[config.mk]
export PLATFORM = ihp-sg13g2
export DESIGN_NAME = sir_arb_flat
export DESIGN_NICKNAME = d
export VERILOG_FILES = /design/src/rtl/sir_arb_if.sv /design/src/rtl/sir_arb.sv /design/src/flat_wrapper.sv
export SDC_FILE = /design/constraint.sdc
export NUM_CORES = 1
export LEC_CHECK = 0
export BUFFER_PORTS_ARGS = -buffer_cell sg13g2_buf_2
export CAP_MARGIN = 15
export CORE_MARGIN = 30
export CORE_UTILIZATION = 41
export DETAILED_ROUTE_END_ITERATION = 12
export PLACE_DENSITY = 0.78
export SKIP_LAST_GASP = 1
export SYNTH_ARGS = -nofsm -noshare
export SYNTH_HDL_FRONTEND = slang
export SYNTH_SLANG_ARGS = --single-unit
[constraint.sdc]
create_clock -name clk -period 1.5 [get_ports clk]
set_clock_uncertainty 0.1 [all_clocks]
set_input_delay 0.375 -clock clk [delete_from_list [all_inputs] [get_ports clk]]
set_output_delay 0.375 -clock clk [all_outputs]
set_load 0.02 [all_outputs]
[src/rtl/sir_arb_if.sv]
// Sir arbiter bundle: two requester command ports, shared response and the Sir master bus.
// master is the arbiter side; slave is the side that issues commands and models the bank.
interface sir_arb_if #(
  parameter int ADDRWIDTH = 8,
  parameter int DATAWIDTH = 32
);
  logic                 Req0Vld;
  logic                 Req0Read;
  logic [ADDRWIDTH-1:0] Req0Addr;
  logic [DATAWIDTH-1:0] Req0Wdat;
  logic                 Req0Rdy;
  logic                 Req0Done;
  logic                 Req1Vld;
  logic                 Req1Read;
  logic [ADDRWIDTH-1:0] Req1Addr;
  logic [DATAWIDTH-1:0] Req1Wdat;
  logic                 Req1Rdy;
  logic                 Req1Done;
  logic [DATAWIDTH-1:0] RspRdat;
  logic                 RspErr;
  logic                 SirSel;
  logic                 SirRead;
  logic [ADDRWIDTH-1:0] SirAddr;
  logic [DATAWIDTH-1:0] SirWdat;
  logic                 SirDack;
  logic [DATAWIDTH-1:0] SirRdat;

  modport master (
    input  Req0Vld, Req0Read, Req0Addr, Req0Wdat,
    input  Req1Vld, Req1Read, Req1Addr, Req1Wdat,
    output Req0Rdy, Req0Done, Req1Rdy, Req1Done,
    output RspRdat, RspErr,
    output SirSel, SirRead, SirAddr, SirWdat,
    input  SirDack, SirRdat
  );

  modport slave (
    output Req0Vld, Req0Read, Req0Addr, Req0Wdat,
    output Req1Vld, Req1Read, Req1Addr, Req1Wdat,
    input  Req0Rdy, Req0Done, Req1Rdy, Req1Done,
    input  RspRdat, RspErr,
    input  SirSel, SirRead, SirAddr, SirWdat,
    output SirDack, SirRdat
  );
endinterface

[src/rtl/sir_arb.sv]
// Two-requester round-robin arbiter and Sir bus master: one access at a time,
// ack or timeout completion, then a forced SirSel-low gap so slave ack edges re-arm.
module sir_arb #(
  parameter int ADDRWIDTH  = 8,
  parameter int DATAWIDTH  = 32,
  parameter int TIMEOUT    = 16,
  parameter int GAP_CYCLES = 2
) (
  input  logic      clk,
  input  logic      rst,
  sir_arb_if.master bus
);
  localparam int TW = $clog2(TIMEOUT + 1);
  localparam int GW = $clog2(GAP_CYCLES + 1);
  localparam logic [TW-1:0] TMAX = TW'(TIMEOUT);
  localparam logic [GW-1:0] GMAX = GW'(GAP_CYCLES);

  localparam logic [1:0] IDLE   = 2'd0;
  localparam logic [1:0] ACCESS = 2'd1;
  localparam logic [1:0] GAP    = 2'd2;

  logic [1:0]                 vld, rd, gnt, rdy, done;
  logic [1:0][ADDRWIDTH-1:0]  addr;
  logic [1:0][DATAWIDTH-1:0]  wdat;
  logic                       gsel, ptr, owner;
  logic [1:0]                 state;
  logic [TW-1:0]              tcnt;
  logic [GW-1:0]              gcnt;
  logic                       sel, sir_read, rsp_err;
  logic [ADDRWIDTH-1:0]       sir_addr;
  logic [DATAWIDTH-1:0]       sir_wdat, rsp_rdat;

  assign vld  = {bus.Req1Vld,  bus.Req0Vld};
  assign rd   = {bus.Req1Read, bus.Req0Read};
  assign addr = {bus.Req1Addr, bus.Req0Addr};
  assign wdat = {bus.Req1Wdat, bus.Req0Wdat};

  // ptr names the requester that wins when both are valid
  always_comb begin
    gnt = vld;
    if (&vld) gnt = ptr ? 2'b10 : 2'b01;
  end

  assign gsel = gnt[1];
  assign rdy  = (state == IDLE) ? gnt : 2'b00;

  always_ff @(posedge clk) begin
    if (rst) begin
      state    <= IDLE;
      ptr      <= 1'b0;
      owner    <= 1'b0;
      tcnt     <= '0;
      gcnt     <= '0;
      sel      <= 1'b0;
      sir_read <= 1'b0;
      sir_addr <= '0;
      sir_wdat <= '0;
      done     <= 2'b00;
      rsp_rdat <= '0;
      rsp_err  <= 1'b0;
    end else begin
      done     <= 2'b00;
      rsp_rdat <= '0;
      rsp_err  <= 1'b0;
      case (state)
        IDLE: begin
          if (|rdy) begin
            sel      <= 1'b1;
            sir_read <= rd[gsel];
            sir_addr <= addr[gsel];
            sir_wdat <= wdat[gsel];
            owner    <= gsel;
            ptr      <= ~gsel;
            tcnt     <= TW'(1);
            state    <= ACCESS;
          end
        end
        ACCESS: begin
          // an ack landing on the timeout cycle still completes cleanly
          if (bus.SirDack || tcnt == TMAX) begin
            sel         <= 1'b0;
            sir_read    <= 1'b0;
            sir_addr    <= '0;
            sir_wdat    <= '0;
            done[owner] <= 1'b1;
            rsp_err     <= ~bus.SirDack;
            rsp_rdat    <= (bus.SirDack && sir_read) ? bus.SirRdat : '0;
            gcnt        <= GW'(1);
            state       <= GAP;
          end else begin
            tcnt <= tcnt + 1'b1;
          end
        end
        GAP: begin
          if (gcnt == GMAX) begin
            gcnt  <= '0;
            state <= IDLE;
          end else begin
            gcnt <= gcnt + 1'b1;
          end
        end
        default: state <= IDLE;
      endcase
    end
  end

  assign bus.Req0Rdy  = rdy[0];
  assign bus.Req1Rdy  = rdy[1];
  assign bus.Req0Done = done[0];
  assign bus.Req1Done = done[1];
  assign bus.RspRdat  = rsp_rdat;
  assign bus.RspErr   = rsp_err;
  assign bus.SirSel   = sel;
  assign bus.SirRead  = sir_read;
  assign bus.SirAddr  = sir_addr;
  assign bus.SirWdat  = sir_wdat;
endmodule
[src/flat_wrapper.sv]
// flat-port wrapper written by rule: the top's interface ports become plain ports
module sir_arb_flat 
#(
  parameter int ADDRWIDTH  = 8,
  parameter int DATAWIDTH  = 32,
  parameter int TIMEOUT    = 16,
  parameter int GAP_CYCLES = 2
)
  (clk, rst, bus_Req0Vld, bus_Req0Read, bus_Req0Addr, bus_Req0Wdat, bus_Req1Vld, bus_Req1Read, bus_Req1Addr, bus_Req1Wdat, bus_Req0Rdy, bus_Req0Done, bus_Req1Rdy, bus_Req1Done, bus_RspRdat, bus_RspErr, bus_SirSel, bus_SirRead, bus_SirAddr, bus_SirWdat, bus_SirDack, bus_SirRdat);
  sir_arb_if #(.ADDRWIDTH(ADDRWIDTH), .DATAWIDTH(DATAWIDTH)) bus_i ();
  input  logic clk;
  input  logic rst;
  input wire logic [$bits(bus_i.Req0Vld)-1:0] bus_Req0Vld;
  input wire logic [$bits(bus_i.Req0Read)-1:0] bus_Req0Read;
  input wire logic [$bits(bus_i.Req0Addr)-1:0] bus_Req0Addr;
  input wire logic [$bits(bus_i.Req0Wdat)-1:0] bus_Req0Wdat;
  input wire logic [$bits(bus_i.Req1Vld)-1:0] bus_Req1Vld;
  input wire logic [$bits(bus_i.Req1Read)-1:0] bus_Req1Read;
  input wire logic [$bits(bus_i.Req1Addr)-1:0] bus_Req1Addr;
  input wire logic [$bits(bus_i.Req1Wdat)-1:0] bus_Req1Wdat;
  output wire logic [$bits(bus_i.Req0Rdy)-1:0] bus_Req0Rdy;
  output wire logic [$bits(bus_i.Req0Done)-1:0] bus_Req0Done;
  output wire logic [$bits(bus_i.Req1Rdy)-1:0] bus_Req1Rdy;
  output wire logic [$bits(bus_i.Req1Done)-1:0] bus_Req1Done;
  output wire logic [$bits(bus_i.RspRdat)-1:0] bus_RspRdat;
  output wire logic [$bits(bus_i.RspErr)-1:0] bus_RspErr;
  output wire logic [$bits(bus_i.SirSel)-1:0] bus_SirSel;
  output wire logic [$bits(bus_i.SirRead)-1:0] bus_SirRead;
  output wire logic [$bits(bus_i.SirAddr)-1:0] bus_SirAddr;
  output wire logic [$bits(bus_i.SirWdat)-1:0] bus_SirWdat;
  input wire logic [$bits(bus_i.SirDack)-1:0] bus_SirDack;
  input wire logic [$bits(bus_i.SirRdat)-1:0] bus_SirRdat;
  assign bus_i.Req0Vld = bus_Req0Vld;
  assign bus_i.Req0Read = bus_Req0Read;
  assign bus_i.Req0Addr = bus_Req0Addr;
  assign bus_i.Req0Wdat = bus_Req0Wdat;
  assign bus_i.Req1Vld = bus_Req1Vld;
  assign bus_i.Req1Read = bus_Req1Read;
  assign bus_i.Req1Addr = bus_Req1Addr;
  assign bus_i.Req1Wdat = bus_Req1Wdat;
  assign bus_Req0Rdy = bus_i.Req0Rdy;
  assign bus_Req0Done = bus_i.Req0Done;
  assign bus_Req1Rdy = bus_i.Req1Rdy;
  assign bus_Req1Done = bus_i.Req1Done;
  assign bus_RspRdat = bus_i.RspRdat;
  assign bus_RspErr = bus_i.RspErr;
  assign bus_SirSel = bus_i.SirSel;
  assign bus_SirRead = bus_i.SirRead;
  assign bus_SirAddr = bus_i.SirAddr;
  assign bus_SirWdat = bus_i.SirWdat;
  assign bus_i.SirDack = bus_SirDack;
  assign bus_i.SirRdat = bus_SirRdat;
  sir_arb #(.ADDRWIDTH(ADDRWIDTH), .DATAWIDTH(DATAWIDTH), .TIMEOUT(TIMEOUT), .GAP_CYCLES(GAP_CYCLES)) u_core (.clk(clk), .rst(rst), .bus(bus_i));
endmodule
==> flow_results.xml, run 1 <==
<?xml version="1.0" encoding="UTF-8"?>
<metrics>
  <group name="run_status">
    <metric name="outcome" unit="">finished, violations left</metric>
    <metric name="failing_checks" unit="">fanout limit</metric>
  </group>
  <group name="global_route">
    <metric name="initial_antenna_violation_count" unit="">0</metric>
    <metric name="grt_pass1_vias" unit="">4737</metric>
    <metric name="grt_use_total" unit="">0.0772</metric>
    <metric name="gr-total-overflow" unit="">0</metric>
    <metric name="grt_first_pass_wirelength" unit="um">35400</metric>
    <metric name="grt_start_max_net_pins" unit="">17</metric>
  </group>
  <group name="setup_path">
    <metric name="crit_path_frequent_cell" unit="">sg13g2_buf_1</metric>
    <metric name="critPathKind" unit="">register to register</metric>
    <metric name="cp-end-kind" unit="">register</metric>
    <metric name="element_type_at_the_critical_path_start" unit="">register</metric>
    <metric name="r2r-end" unit="">u_core.owner</metric>
    <metric name="reg2reg_from" unit="">u_core.state[1]</metric>
    <metric name="critical_path_peak_fanout" unit="">7</metric>
    <metric name="arrival" unit="ns">1.52</metric>
    <metric name="critical_path.cell_chain" unit="">nor2_2 -&gt; nand3_1 -&gt; buf_1 -&gt; buf_1 -&gt; buf_1 -&gt; buf_1 -&gt; buf_1 -&gt; buf_1 -&gt; buf_1 -&gt; buf_1 -&gt; buf_1 -&gt; a21oi_1 -&gt; nor2_1</metric>
    <metric name="cpPeakStageDelay" unit="ns">0.23</metric>
    <metric name="timing.critical_path.slowest_stage_cell" unit="">sg13g2_dfrbpq_2</metric>
    <metric name="required" unit="ns">1.57</metric>
    <metric name="worst-r2r-cell-count" unit="">13</metric>
    <metric name="timing.reg2reg.setup_slack" unit="ns">0.05</metric>
  </group>
  <group name="pwr">
    <metric name="leakage" unit="uW">0.581</metric>
    <metric name="vdd_drop_max" unit="V">0.00994</metric>
    <metric name="combinationalPowerShare" unit="">0.132</metric>
    <metric name="power.density_cell_area" unit="nW/um^2">563</metric>
    <metric name="power_frac_clock" unit="">0.353</metric>
    <metric name="p_seq_frac" unit="">0.514</metric>
    <metric name="netSwitchingPower" unit="uW">1300</metric>
    <metric name="internal-power" unit="uW">5350</metric>
    <metric name="power.switching_fraction" unit="">0.195</metric>
    <metric name="power" unit="uW">6650</metric>
  </group>
  <group name="floorplan">
    <metric name="initial_core_util" unit="">0.419</metric>
    <metric name="design.portCount" unit="">198</metric>
    <metric name="die-height" unit="um">202</metric>
    <metric name="die-area" unit="um^2">41000</metric>
    <metric name="die_width" unit="um">202</metric>
    <metric name="core_area" unit="um^2">19900</metric>
    <metric name="floorplan.tapcells" unit="">0</metric>
    <metric name="fp-row-count" unit="">37</metric>
  </group>
  <group name="clock_tree">
    <metric name="tritoncts_num_sinks" unit="">88</metric>
    <metric name="clkLatencyLatePin" unit="ns">0.30</metric>
    <metric name="tritoncts_buffer_count" unit="">17</metric>
    <metric name="ctsHtreeMaxLevel" unit="">4</metric>
    <metric name="clk_transition_reported_paths" unit="ns">0.03</metric>
    <metric name="tritoncts" unit="">built</metric>
    <metric name="cts_max_path_buffers" unit="">2</metric>
    <metric name="holdBufCountCts" unit="">0</metric>
    <metric name="ctsRootBufferMaster" unit="">sg13g2_buf_8</metric>
  </group>
  <group name="timing">
    <metric name="period_minus_slack" unit="ns">1.45</metric>
    <metric name="report.final.setup_viol" unit="">0</metric>
    <metric name="drv_slew" unit="">0</metric>
    <metric name="final-hold-violation-count" unit="">0</metric>
    <metric name="smallest_hold_slack" unit="ns">0.122</metric>
    <metric name="max-slew-margin-rel" unit="">0.882</metric>
    <metric name="final.period_utilization" unit="">0.965</metric>
    <metric name="layout_setup_ws" unit="ns">0.0520</metric>
    <metric name="number_of_max_fanout_violations_in_the_final_report" unit="">1</metric>
    <metric name="maximum_achievable_frequency" unit="GHz">0.691</metric>
    <metric name="tightest_slew" unit="ns">0.295</metric>
  </group>
  <group name="drt">
    <metric name="vias_per_cell" unit="">5.59</metric>
    <metric name="vias" unit="">4679</metric>
    <metric name="ant_nets" unit="">0</metric>
    <metric name="detail_route.first_pass.iterations" unit="">4</metric>
    <metric name="wl" unit="um">24400</metric>
    <metric name="initialDrtViolationCount" unit="">328</metric>
    <metric name="post_drt_wl_per_cell" unit="um">29.1</metric>
    <metric name="route.detailed.drc" unit="">0</metric>
  </group>
  <group name="yosys">
    <metric name="synth_flop_cell" unit="">sg13g2_dfrbpq_1</metric>
    <metric name="synth_sequential_area_ratio" unit="">0.518</metric>
    <metric name="synth_cell_type_count" unit="">28</metric>
    <metric name="synth.most_common_cell" unit="">sg13g2_dfrbpq_1</metric>
    <metric name="syn-instance-count" unit="">487</metric>
    <metric name="synth.largest_area_cell" unit="">sg13g2_dfrbpq_1</metric>
    <metric name="top_cells_by_instance_count_after_synthesis" unit="">88 x sg13g2_dfrbpq_1, 49 x sg13g2_inv_1, 41 x sg13g2_or4_1</metric>
    <metric name="syn-mean-instance-area" unit="um^2">17.1</metric>
    <metric name="synth_largest_type_area_fraction" unit="">0.518</metric>
    <metric name="synth_top_cells_by_area" unit="">sg13g2_dfrbpq_1 52%, sg13g2_or4_1 7.2%, sg13g2_a221oi_1 5.9%</metric>
    <metric name="yosysWarnings" unit="">1</metric>
    <metric name="netlist_area" unit="um^2">8320</metric>
    <metric name="postSynthRegisterBits" unit="">88</metric>
  </group>
  <group name="hold_path">
    <metric name="hold-path-cell-count" unit="">2</metric>
    <metric name="timing.hold.worst.class" unit="">input pin to register</metric>
    <metric name="hold-path-endpoint" unit="">u_core.bus.RspRdat[24]</metric>
    <metric name="min-delay-start" unit="">bus_SirRdat[24]</metric>
  </group>
  <group name="finish">
    <metric name="layout-area-overhead-vs-synth" unit="%">42.1</metric>
    <metric name="layoutNonFillerInstCount" unit="">837</metric>
    <metric name="nets" unit="">950</metric>
    <metric name="n_antenna_cell" unit="">0</metric>
    <metric name="layout.core_utilization" unit="">0.595</metric>
    <metric name="final_layout_size_suffix_gt1_frac" unit="">0.287</metric>
  </group>
  <group name="job">
    <metric name="drv.max_cap_violation_count" unit="">0</metric>
  </group>
  <group name="placed_design">
    <metric name="placed_wire_length_estimate_after_detailed_placement" unit="um">20100</metric>
    <metric name="detailedPlace.worstSlack" unit="ns">-0.0382</metric>
    <metric name="gpl.final_weighted_congestion" unit="">0.620</metric>
    <metric name="numPortBuffers" unit="">197</metric>
    <metric name="post-place-cells" unit="">799</metric>
  </group>
</metrics>
[cell usage in the layout, fill, tap and decap left out, types with 2 or more instances in the layout]
master	count
sg13g2_dfrbpq_1	86
sg13g2_or2_1	4
sg13g2_o21ai_1	32
sg13g2_nor4_2	2
sg13g2_a21oi_1	36
sg13g2_nand2_1	4
sg13g2_buf_8	4
sg13g2_a221oi_1	34
sg13g2_nor2b_1	4
sg13g2_or4_1	41
sg13g2_buf_1	80
sg13g2_nand2b_1	2
sg13g2_buf_2	210
sg13g2_nand3b_1	2
sg13g2_nor3_2	2
sg13g2_a21o_1	26
sg13g2_tiehi	88
sg13g2_nor3_1	5
sg13g2_buf_16	16
sg13g2_nand3_1	28
sg13g2_nor2_1	8
sg13g2_and2_1	36
sg13g2_dfrbpq_2	2
sg13g2_inv_1	57
sg13g2_nor4_1	22
[registers in the layout, indices dropped and copies added (netlist names)]
name	cells
u_core.bus.RspErr	1
u_core.gcnt	2
u_core.bus.SirWdat	32
u_core.bus.SirRead	1
u_core.state	2
u_core.bus.SirSel	1
u_core.bus.SirAddr	8
u_core.ptr	1
u_core.tcnt	5
u_core.bus.RspRdat	32
u_core.owner	1
u_core.done	2
[power groups by stage]
stage	logic [uW]	registers [uW]	clock network, uW
5_1_grt	959	3430	2470
3_5_place_dp	845	3450	0
3_3_place_gp	829	3440	0
4_1_cts	853	3420	2380
6_report	881	3420	2350
2_1_floorplan	433	3500	0
[worst max-delay path by stage]
stage                          from  slack (ns)      endpoint
global route        u_core.state[1]      -0.001   bus_Req0Rdy
detailed placement      bus_Req0Vld       -0.04   bus_Req1Rdy
CTS                 u_core.state[1]       0.009   bus_Req0Rdy
floorplan               bus_Req1Vld        0.01   bus_Req1Rdy
finish              u_core.state[1]        0.05  u_core.owner
global placement        bus_Req0Vld      -0.004   bus_Req1Rdy
[per-stage QoR]
step | instance area [um^2] | TNS [ns]
after floorplan | 8950 | 0
after global placement | 10900 | -0.00366
after detailed placement | 10900 | -0.0382
after CTS | 11700 | 0
after global routing | 11800 | -0.00285
final | 11800 | 0
[per-layer routing]
metal,share of wire,wire length [um],track usage,vias up
Metal4,0.032,790,0.000741,0
Metal1,-,-,-,2426
Metal2,0.49,11900,0.181,2082
Metal5,0,0,0,-
Metal3,0.48,11600,0.132,171
[logic make-up after synthesis]
family,Yosys count,synth area share
buffers and inverters,106,0.0942
other,1,0.000873
flip-flops,88,0.518
AO/OA/AOI/OAI,128,0.173
AND/OR/NAND/NOR,164,0.213
[worst max-delay path, delay by kind of cell, from the launching register on]
kind                   cells  cell delay, ns
AOI/OAI and AO/OA          1            0.07
DFF                        1            0.23
and+or+nand+nor            3            0.31
buffers and inverters      9            0.60
[final cells by class]
type | count | area, um^2
sequential | 88 | 4310
multi-input combinational | 292 | 3230
inverter | 50 | 274
timing repair buffer | 294 | 2570
fill | 1050 | 8050
clock inverter | 8 | 43.5
tie | 88 | 639
clock buffer | 17 | 749
[what timing repair did]
item,4_1_cts,5_1_grt
pin swaps,1,2
resized for setup,3,1
setup endpoints to repair,2,2
setup buffers,0,13
gates cloned,0,0
Note: power is estimated with default switching activity, not from simulation.
==> run 2: changes to the inputs <==
--- a/config.mk
+++ b/config.mk
@@ -12,3 +12,5 @@
 export DETAILED_ROUTE_END_ITERATION = 12
+export MAX_ROUTING_LAYER = Metal4
 export PLACE_DENSITY = 0.78
+export REMOVE_ABC_BUFFERS = 1
 export SKIP_LAST_GASP = 1
==> constraint.sdc (replaced) <==
create_clock -name clk -period 1.5 [get_ports clk]
set_clock_uncertainty 0.1 [all_clocks]
set_input_delay 0.45 -clock clk [delete_from_list [all_inputs] [get_ports clk]]
set_output_delay 0.45 -clock clk [all_outputs]
set_load 0.02 [all_outputs]
==> flow_results.xml, run 2 (same netlist as run 1, synthesis figures left out) <==
<?xml version="1.0" encoding="UTF-8"?>
<metrics>
  <group name="setup_path">
    <metric name="cp-end-kind" unit="">output port</metric>
    <metric name="worst-r2r-cell-count" unit="">7</metric>
    <metric name="critPathKind" unit="">input pin to output port</metric>
    <metric name="critical_path_peak_fanout" unit="">4</metric>
    <metric name="arrival" unit="ns">0.92</metric>
    <metric name="reg2reg_from" unit="">u_core.state[1]</metric>
    <metric name="timing.reg2reg.setup_slack" unit="ns">0.12</metric>
    <metric name="r2r-end" unit="">u_core.bus.SirWdat[7]</metric>
    <metric name="required" unit="ns">0.95</metric>
    <metric name="element_type_at_the_critical_path_start" unit="">input pin</metric>
  </group>
  <group name="clock_tree">
    <metric name="tritoncts_num_sinks" unit="">88</metric>
    <metric name="ctsRootBufferMaster" unit="">sg13g2_buf_8</metric>
    <metric name="tritoncts_buffer_count" unit="">17</metric>
    <metric name="clkLatencyLatePin" unit="ns">0.29</metric>
    <metric name="cts_max_path_buffers" unit="">2</metric>
    <metric name="holdBufCountCts" unit="">0</metric>
    <metric name="clk_transition_reported_paths" unit="ns">0.03</metric>
    <metric name="tritoncts" unit="">built</metric>
    <metric name="cts_post_setup_buffers_inserted" unit="">0</metric>
    <metric name="ctsHtreeMaxLevel" unit="">4</metric>
  </group>
  <group name="floorplan">
    <metric name="fp-row-count" unit="">37</metric>
    <metric name="core_area" unit="um^2">19900</metric>
    <metric name="die_width" unit="um">202</metric>
    <metric name="die-area" unit="um^2">41000</metric>
    <metric name="die-height" unit="um">202</metric>
    <metric name="floorplan.tapcells" unit="">0</metric>
    <metric name="initial_core_util" unit="">0.419</metric>
    <metric name="design.portCount" unit="">198</metric>
  </group>
  <group name="timing">
    <metric name="rsz0062_at_grt" unit="">yes</metric>
    <metric name="report.final.setup_viol" unit="">0</metric>
    <metric name="tightest_slew" unit="ns">0.288</metric>
    <metric name="maximum_achievable_frequency" unit="GHz">0.679</metric>
    <metric name="drv_slew" unit="">0</metric>
    <metric name="final.period_utilization" unit="">0.981</metric>
    <metric name="number_of_max_fanout_violations_in_the_final_report" unit="">1</metric>
    <metric name="max-slew-margin-rel" unit="">0.885</metric>
    <metric name="period_minus_slack" unit="ns">1.47</metric>
    <metric name="final-hold-violation-count" unit="">0</metric>
    <metric name="smallest_hold_slack" unit="ns">0.201</metric>
  </group>
  <group name="global_route">
    <metric name="grt_use_total" unit="">0.110</metric>
    <metric name="use_metal3" unit="">0.108</metric>
    <metric name="initial_antenna_violation_count" unit="">0</metric>
    <metric name="globalRoute.busiestLayer" unit="">Metal2</metric>
    <metric name="grt_pass1_vias" unit="">4751</metric>
    <metric name="use_metal4" unit="">0.000741</metric>
    <metric name="grt_start_max_net_pins" unit="">17</metric>
    <metric name="grt_first_pass_wirelength" unit="um">36500</metric>
    <metric name="gr-usage-metal2" unit="">0.222</metric>
    <metric name="gr-total-overflow" unit="">0</metric>
  </group>
  <group name="drt">
    <metric name="wl" unit="um">24900</metric>
    <metric name="ant_nets" unit="">0</metric>
    <metric name="detail_route.first_pass.iterations" unit="">4</metric>
    <metric name="post_drt_wl_per_cell" unit="um">30.0</metric>
    <metric name="vias" unit="">4705</metric>
    <metric name="initialDrtViolationCount" unit="">425</metric>
    <metric name="route.detailed.drc" unit="">0</metric>
    <metric name="vias_per_cell" unit="">5.66</metric>
  </group>
  <group name="pwr">
    <metric name="vdd_drop_max" unit="V">0.00648</metric>
    <metric name="power.density_cell_area" unit="nW/um^2">560</metric>
    <metric name="leakage" unit="uW">0.572</metric>
  </group>
  <group name="finish">
    <metric name="final.fill_count" unit="">1061</metric>
    <metric name="n_antenna_cell" unit="">0</metric>
    <metric name="nets" unit="">945</metric>
    <metric name="layout-area-overhead-vs-synth" unit="%">44.0</metric>
    <metric name="most-common-layout-cells" unit="">217 x sg13g2_buf_2, 88 x sg13g2_tiehi, 86 x sg13g2_dfrbpq_1</metric>
    <metric name="final_common_cell" unit="">sg13g2_buf_2</metric>
    <metric name="final_layout_size_suffix_gt1_frac" unit="">0.316</metric>
    <metric name="layoutNonFillerInstCount" unit="">832</metric>
  </group>
  <group name="placed_design">
    <metric name="placed_wire_length_estimate_after_detailed_placement" unit="um">20900</metric>
    <metric name="gpl.final_weighted_congestion" unit="">0.729</metric>
    <metric name="post-place-cells" unit="">807</metric>
    <metric name="numPortBuffers" unit="">197</metric>
  </group>
  <group name="hold_path">
    <metric name="timing.hold.worst.class" unit="">register to register</metric>
    <metric name="min-delay-start" unit="">u_core.bus.SirWdat[18]</metric>
    <metric name="hold-path-cell-count" unit="">2</metric>
    <metric name="hold-path-endpoint" unit="">u_core.bus.SirWdat[18]</metric>
  </group>
  <group name="run_status">
    <metric name="failing_checks" unit="">fanout limit</metric>
    <metric name="outcome" unit="">finished, violations left</metric>
  </group>
  <group name="job">
    <metric name="drv.max_cap_violation_count" unit="">0</metric>
  </group>
</metrics>
## run 2: worst max-delay path by stage
stage                     depth (start not counted)                     end  slack [ns]       startpoint
after global placement                            7  u_core.bus.SirWdat[26]       -0.06      bus_Req1Vld
after global routing                              4             bus_Req0Rdy       -0.02  u_core.state[1]
after detailed placement                          7  u_core.bus.SirWdat[24]       -0.09      bus_Req1Vld
final                                             5             bus_Req1Rdy        0.03      bus_Req0Vld
after floorplan                                   2             bus_Req1Rdy       -0.72      bus_Req0Vld
after CTS                                         6             bus_Req0Rdy       -0.01      bus_Req1Vld
## run 2: final cells by class
cell class / instances / area, um^2 / area share
Tie cell: 88 / 639 / 0.0533
Clock buffer: 17 / 749 / 0.0626
Multi-Input combinational cell: 292 / 3240 / 0.270
Inverter: 50 / 274 / 0.0229
Clock inverter: 8 / 43.5 / 0.00364
Timing Repair Buffer: 289 / 2720 / 0.227
Sequential cell: 88 / 4310 / 0.360
## run 2: power by group
| group | switching [uW] | total (uW) | internal, uW |
|---|---|---|---|
| combinational | 505 | 922 | 416 |
| sequential | 53.7 | 3420 | 3360 |
| clock | 760 | 2370 | 1610 |
| total | 1320 | 6710 | 5390 |
## run 2: what timing repair did
item,4_1_cts,5_1_grt
endpoints found under the setup margin,2,3
gates resized for setup,2,11
pin swaps,0,2
## run 2: metal layers
metal   wire (um)  share of wire
Metal2      14700           0.59
Metal5          0              0
Metal3       9550           0.38
Metal4        677          0.027
## run 2: worst max-delay path, cell delays in order
cell and delay, ns:
sg13g2_buf_8 0.06, sg13g2_nor2b_2 0.08, sg13g2_nor4_2 0.13, sg13g2_buf_2 0.12, sg13g2_buf_8 0.08
## run 2: through the flow
| step | TNS [ns] | cell area [um^2] | total power, uW | setup WS, ns | util |
|---|---|---|---|---|---|
| final | 0 | 12000 | 6710 | 0.0281 | 0.603 |
| after global placement | -1.10 | 11100 | 4300 | -0.0607 | 0.559 |
| after detailed placement | -1.93 | 11100 | 4340 | -0.0925 | 0.559 |
| after floorplan | -24.85 | 8440 | 3850 | -0.723 | - |
| after global routing | -0.0217 | 12000 | 6930 | -0.0217 | 0.603 |
| after CTS | -0.0120 | 11900 | 6730 | -0.0120 | 0.599 |
==> run 3: changes to the inputs <==
Settings changed: PLACE_DENSITY 0.78 to default, PLACE_DENSITY_LB_ADDON from default to 0.08.
==> flow_results.xml, run 3 (same netlist as run 1, synthesis figures left out) <==
<?xml version="1.0" encoding="UTF-8"?>
<metrics>
  <group name="pwr">
    <metric name="vdd_drop_max" unit="V">0.0105</metric>
    <metric name="power.density_cell_area" unit="nW/um^2">551</metric>
    <metric name="leakage" unit="uW">0.556</metric>
  </group>
  <group name="clock_tree">
    <metric name="tritoncts" unit="">built</metric>
    <metric name="ctsRootBufferMaster" unit="">sg13g2_buf_8</metric>
    <metric name="clkLatencyLatePin" unit="ns">0.30</metric>
    <metric name="tritoncts_num_sinks" unit="">88</metric>
    <metric name="ctsHtreeMaxLevel" unit="">4</metric>
    <metric name="tritoncts_buffer_count" unit="">17</metric>
    <metric name="cts_max_path_buffers" unit="">2</metric>
    <metric name="clk_transition_reported_paths" unit="ns">0.03</metric>
  </group>
  <group name="timing">
    <metric name="number_of_max_fanout_violations_in_the_final_report" unit="">1</metric>
    <metric name="maximum_achievable_frequency" unit="GHz">0.670</metric>
    <metric name="final-hold-violation-count" unit="">0</metric>
    <metric name="period_minus_slack" unit="ns">1.49</metric>
    <metric name="tightest_slew" unit="ns">0.251</metric>
    <metric name="drv_slew" unit="">0</metric>
    <metric name="smallest_hold_slack" unit="ns">0.177</metric>
    <metric name="max-slew-margin-rel" unit="">0.900</metric>
    <metric name="report.final.setup_viol" unit="">0</metric>
    <metric name="rsz0062_at_grt" unit="">yes</metric>
    <metric name="final.period_utilization" unit="">0.995</metric>
  </group>
  <group name="finish">
    <metric name="final_common_cell" unit="">sg13g2_buf_2</metric>
    <metric name="nets" unit="">968</metric>
    <metric name="layout-area-overhead-vs-synth" unit="%">46.6</metric>
    <metric name="most-common-layout-cells" unit="">214 x sg13g2_buf_2, 88 x sg13g2_tiehi, 86 x sg13g2_dfrbpq_1</metric>
    <metric name="layout.core_utilization" unit="">0.614</metric>
    <metric name="n_antenna_cell" unit="">0</metric>
    <metric name="final_layout_size_suffix_gt1_frac" unit="">0.309</metric>
  </group>
  <group name="drt">
    <metric name="metal3RoutedLength" unit="um">10700</metric>
    <metric name="ant_nets" unit="">0</metric>
    <metric name="vias" unit="">4541</metric>
    <metric name="detail_route.first_pass.iterations" unit="">4</metric>
    <metric name="wl" unit="um">24500</metric>
    <metric name="route.detailed.drc" unit="">0</metric>
    <metric name="vias_per_cell" unit="">5.31</metric>
    <metric name="initialDrtViolationCount" unit="">334</metric>
    <metric name="metal2Wirelength" unit="um">13200</metric>
    <metric name="post_drt_wl_per_cell" unit="um">28.7</metric>
    <metric name="route.metal4.wl" unit="um">623</metric>
  </group>
  <group name="run_status">
    <metric name="outcome" unit="">finished, violations left</metric>
    <metric name="failing_checks" unit="">fanout limit</metric>
  </group>
  <group name="setup_path">
    <metric name="cp-end-kind" unit="">output port</metric>
    <metric name="critical_path_peak_fanout" unit="">5</metric>
    <metric name="arrival" unit="ns">0.94</metric>
    <metric name="element_type_at_the_critical_path_start" unit="">input pin</metric>
    <metric name="critPathKind" unit="">input pin to output port</metric>
    <metric name="required" unit="ns">0.95</metric>
    <metric name="worst-r2r-cell-count" unit="">7</metric>
  </group>
  <group name="global_route">
    <metric name="grt_start_max_net_pins" unit="">17</metric>
    <metric name="grt_use_total" unit="">0.109</metric>
    <metric name="grt_pass1_vias" unit="">4860</metric>
    <metric name="initial_antenna_violation_count" unit="">0</metric>
    <metric name="gr-total-overflow" unit="">0</metric>
    <metric name="grt_first_pass_wirelength" unit="um">35900</metric>
  </group>
  <group name="floorplan">
    <metric name="floorplan.tapcells" unit="">0</metric>
    <metric name="initial_core_util" unit="">0.419</metric>
    <metric name="design.portCount" unit="">198</metric>
    <metric name="die-area" unit="um^2">41000</metric>
    <metric name="die-height" unit="um">202</metric>
    <metric name="die_width" unit="um">202</metric>
    <metric name="core_area" unit="um^2">19900</metric>
    <metric name="fp-row-count" unit="">37</metric>
  </group>
  <group name="placed_design">
    <metric name="gpl.final_weighted_congestion" unit="">0.726</metric>
    <metric name="placed_wire_length_estimate_after_detailed_placement" unit="um">20300</metric>
    <metric name="numPortBuffers" unit="">197</metric>
  </group>
  <group name="hold_path">
    <metric name="timing.hold.worst.class" unit="">register to register</metric>
    <metric name="hold-path-cell-count" unit="">1</metric>
  </group>
  <group name="job">
    <metric name="drv.max_cap_violation_count" unit="">0</metric>
  </group>
</metrics>
## run 3: cell type report
cell class,count,area [um^2]
clock buffers,17,749
clock inverters,8,43.5
fillers,1073,7680
inverters,50,276
multi-input cells,292,3230
flip-flops and latches,88,4310
tie cells,88,639
repair buffers,312,2940
## run 3: power breakdown
| group | switching, uW | internal, uW |
|---|---|---|
| registers | 49.2 | 3360 |
| logic | 504 | 434 |
| clock network | 759 | 1610 |
| total | 1310 | 5410 |
## run 3: worst max-delay path, stage by stage
cell and delay, ns:
sg13g2_buf_4 0.07, sg13g2_buf_2 0.09, sg13g2_nand2_1 0.05, sg13g2_nand3_1 0.11
sg13g2_inv_1 0.05, sg13g2_buf_2 0.11
## run 3: worst paths after layout
| check | from | endpoint | slack, ns |
|---|---|---|---|
| min reg2reg | u_core.owner | u_core.done[0] | 0.18 |
| min | u_core.owner | u_core.done[0] | 0.18 |
| max | bus_Req1Vld | bus_Req0Rdy | 0.008 |
| max reg2reg | u_core.state[0] | u_core.bus.SirWdat[22] | 0.11 |
## run 3: repair_timing
item                       4_1_cts  5_1_grt
pin swaps                        2        1
setup buffers                    5        2
resized for setup               12        1
hold buffers                     0        0
setup endpoints to repair        2       12
## run 3: stage by stage
stage / cells / setup TNS [ns] / area (um^2) / total power, uW / setup slack, ns
global placement: 822 / -1.15 / 11300 / 4340 / -0.0814
detailed placement: 823 / -1.82 / 11300 / 4350 / -0.0843
finish: 855 / 0 / 12200 / 6720 / 0.00816
CTS: 853 / 0 / 12200 / 6770 / 0.00453
floorplan: 518 / -24.85 / 8440 / 3850 / -0.723
global route: 855 / -0.0614 / 12200 / 6960 / -0.0366
## run 3: layer usage
layer / share of wire / GRT usage / up-vias
Metal4: 0.025 / 0 / 0
Metal3: 0.44 / 0.123 / 98
Metal1: - / - / 2464
Metal5: 0 / - / -
Metal2: 0.54 / 0.199 / 1979
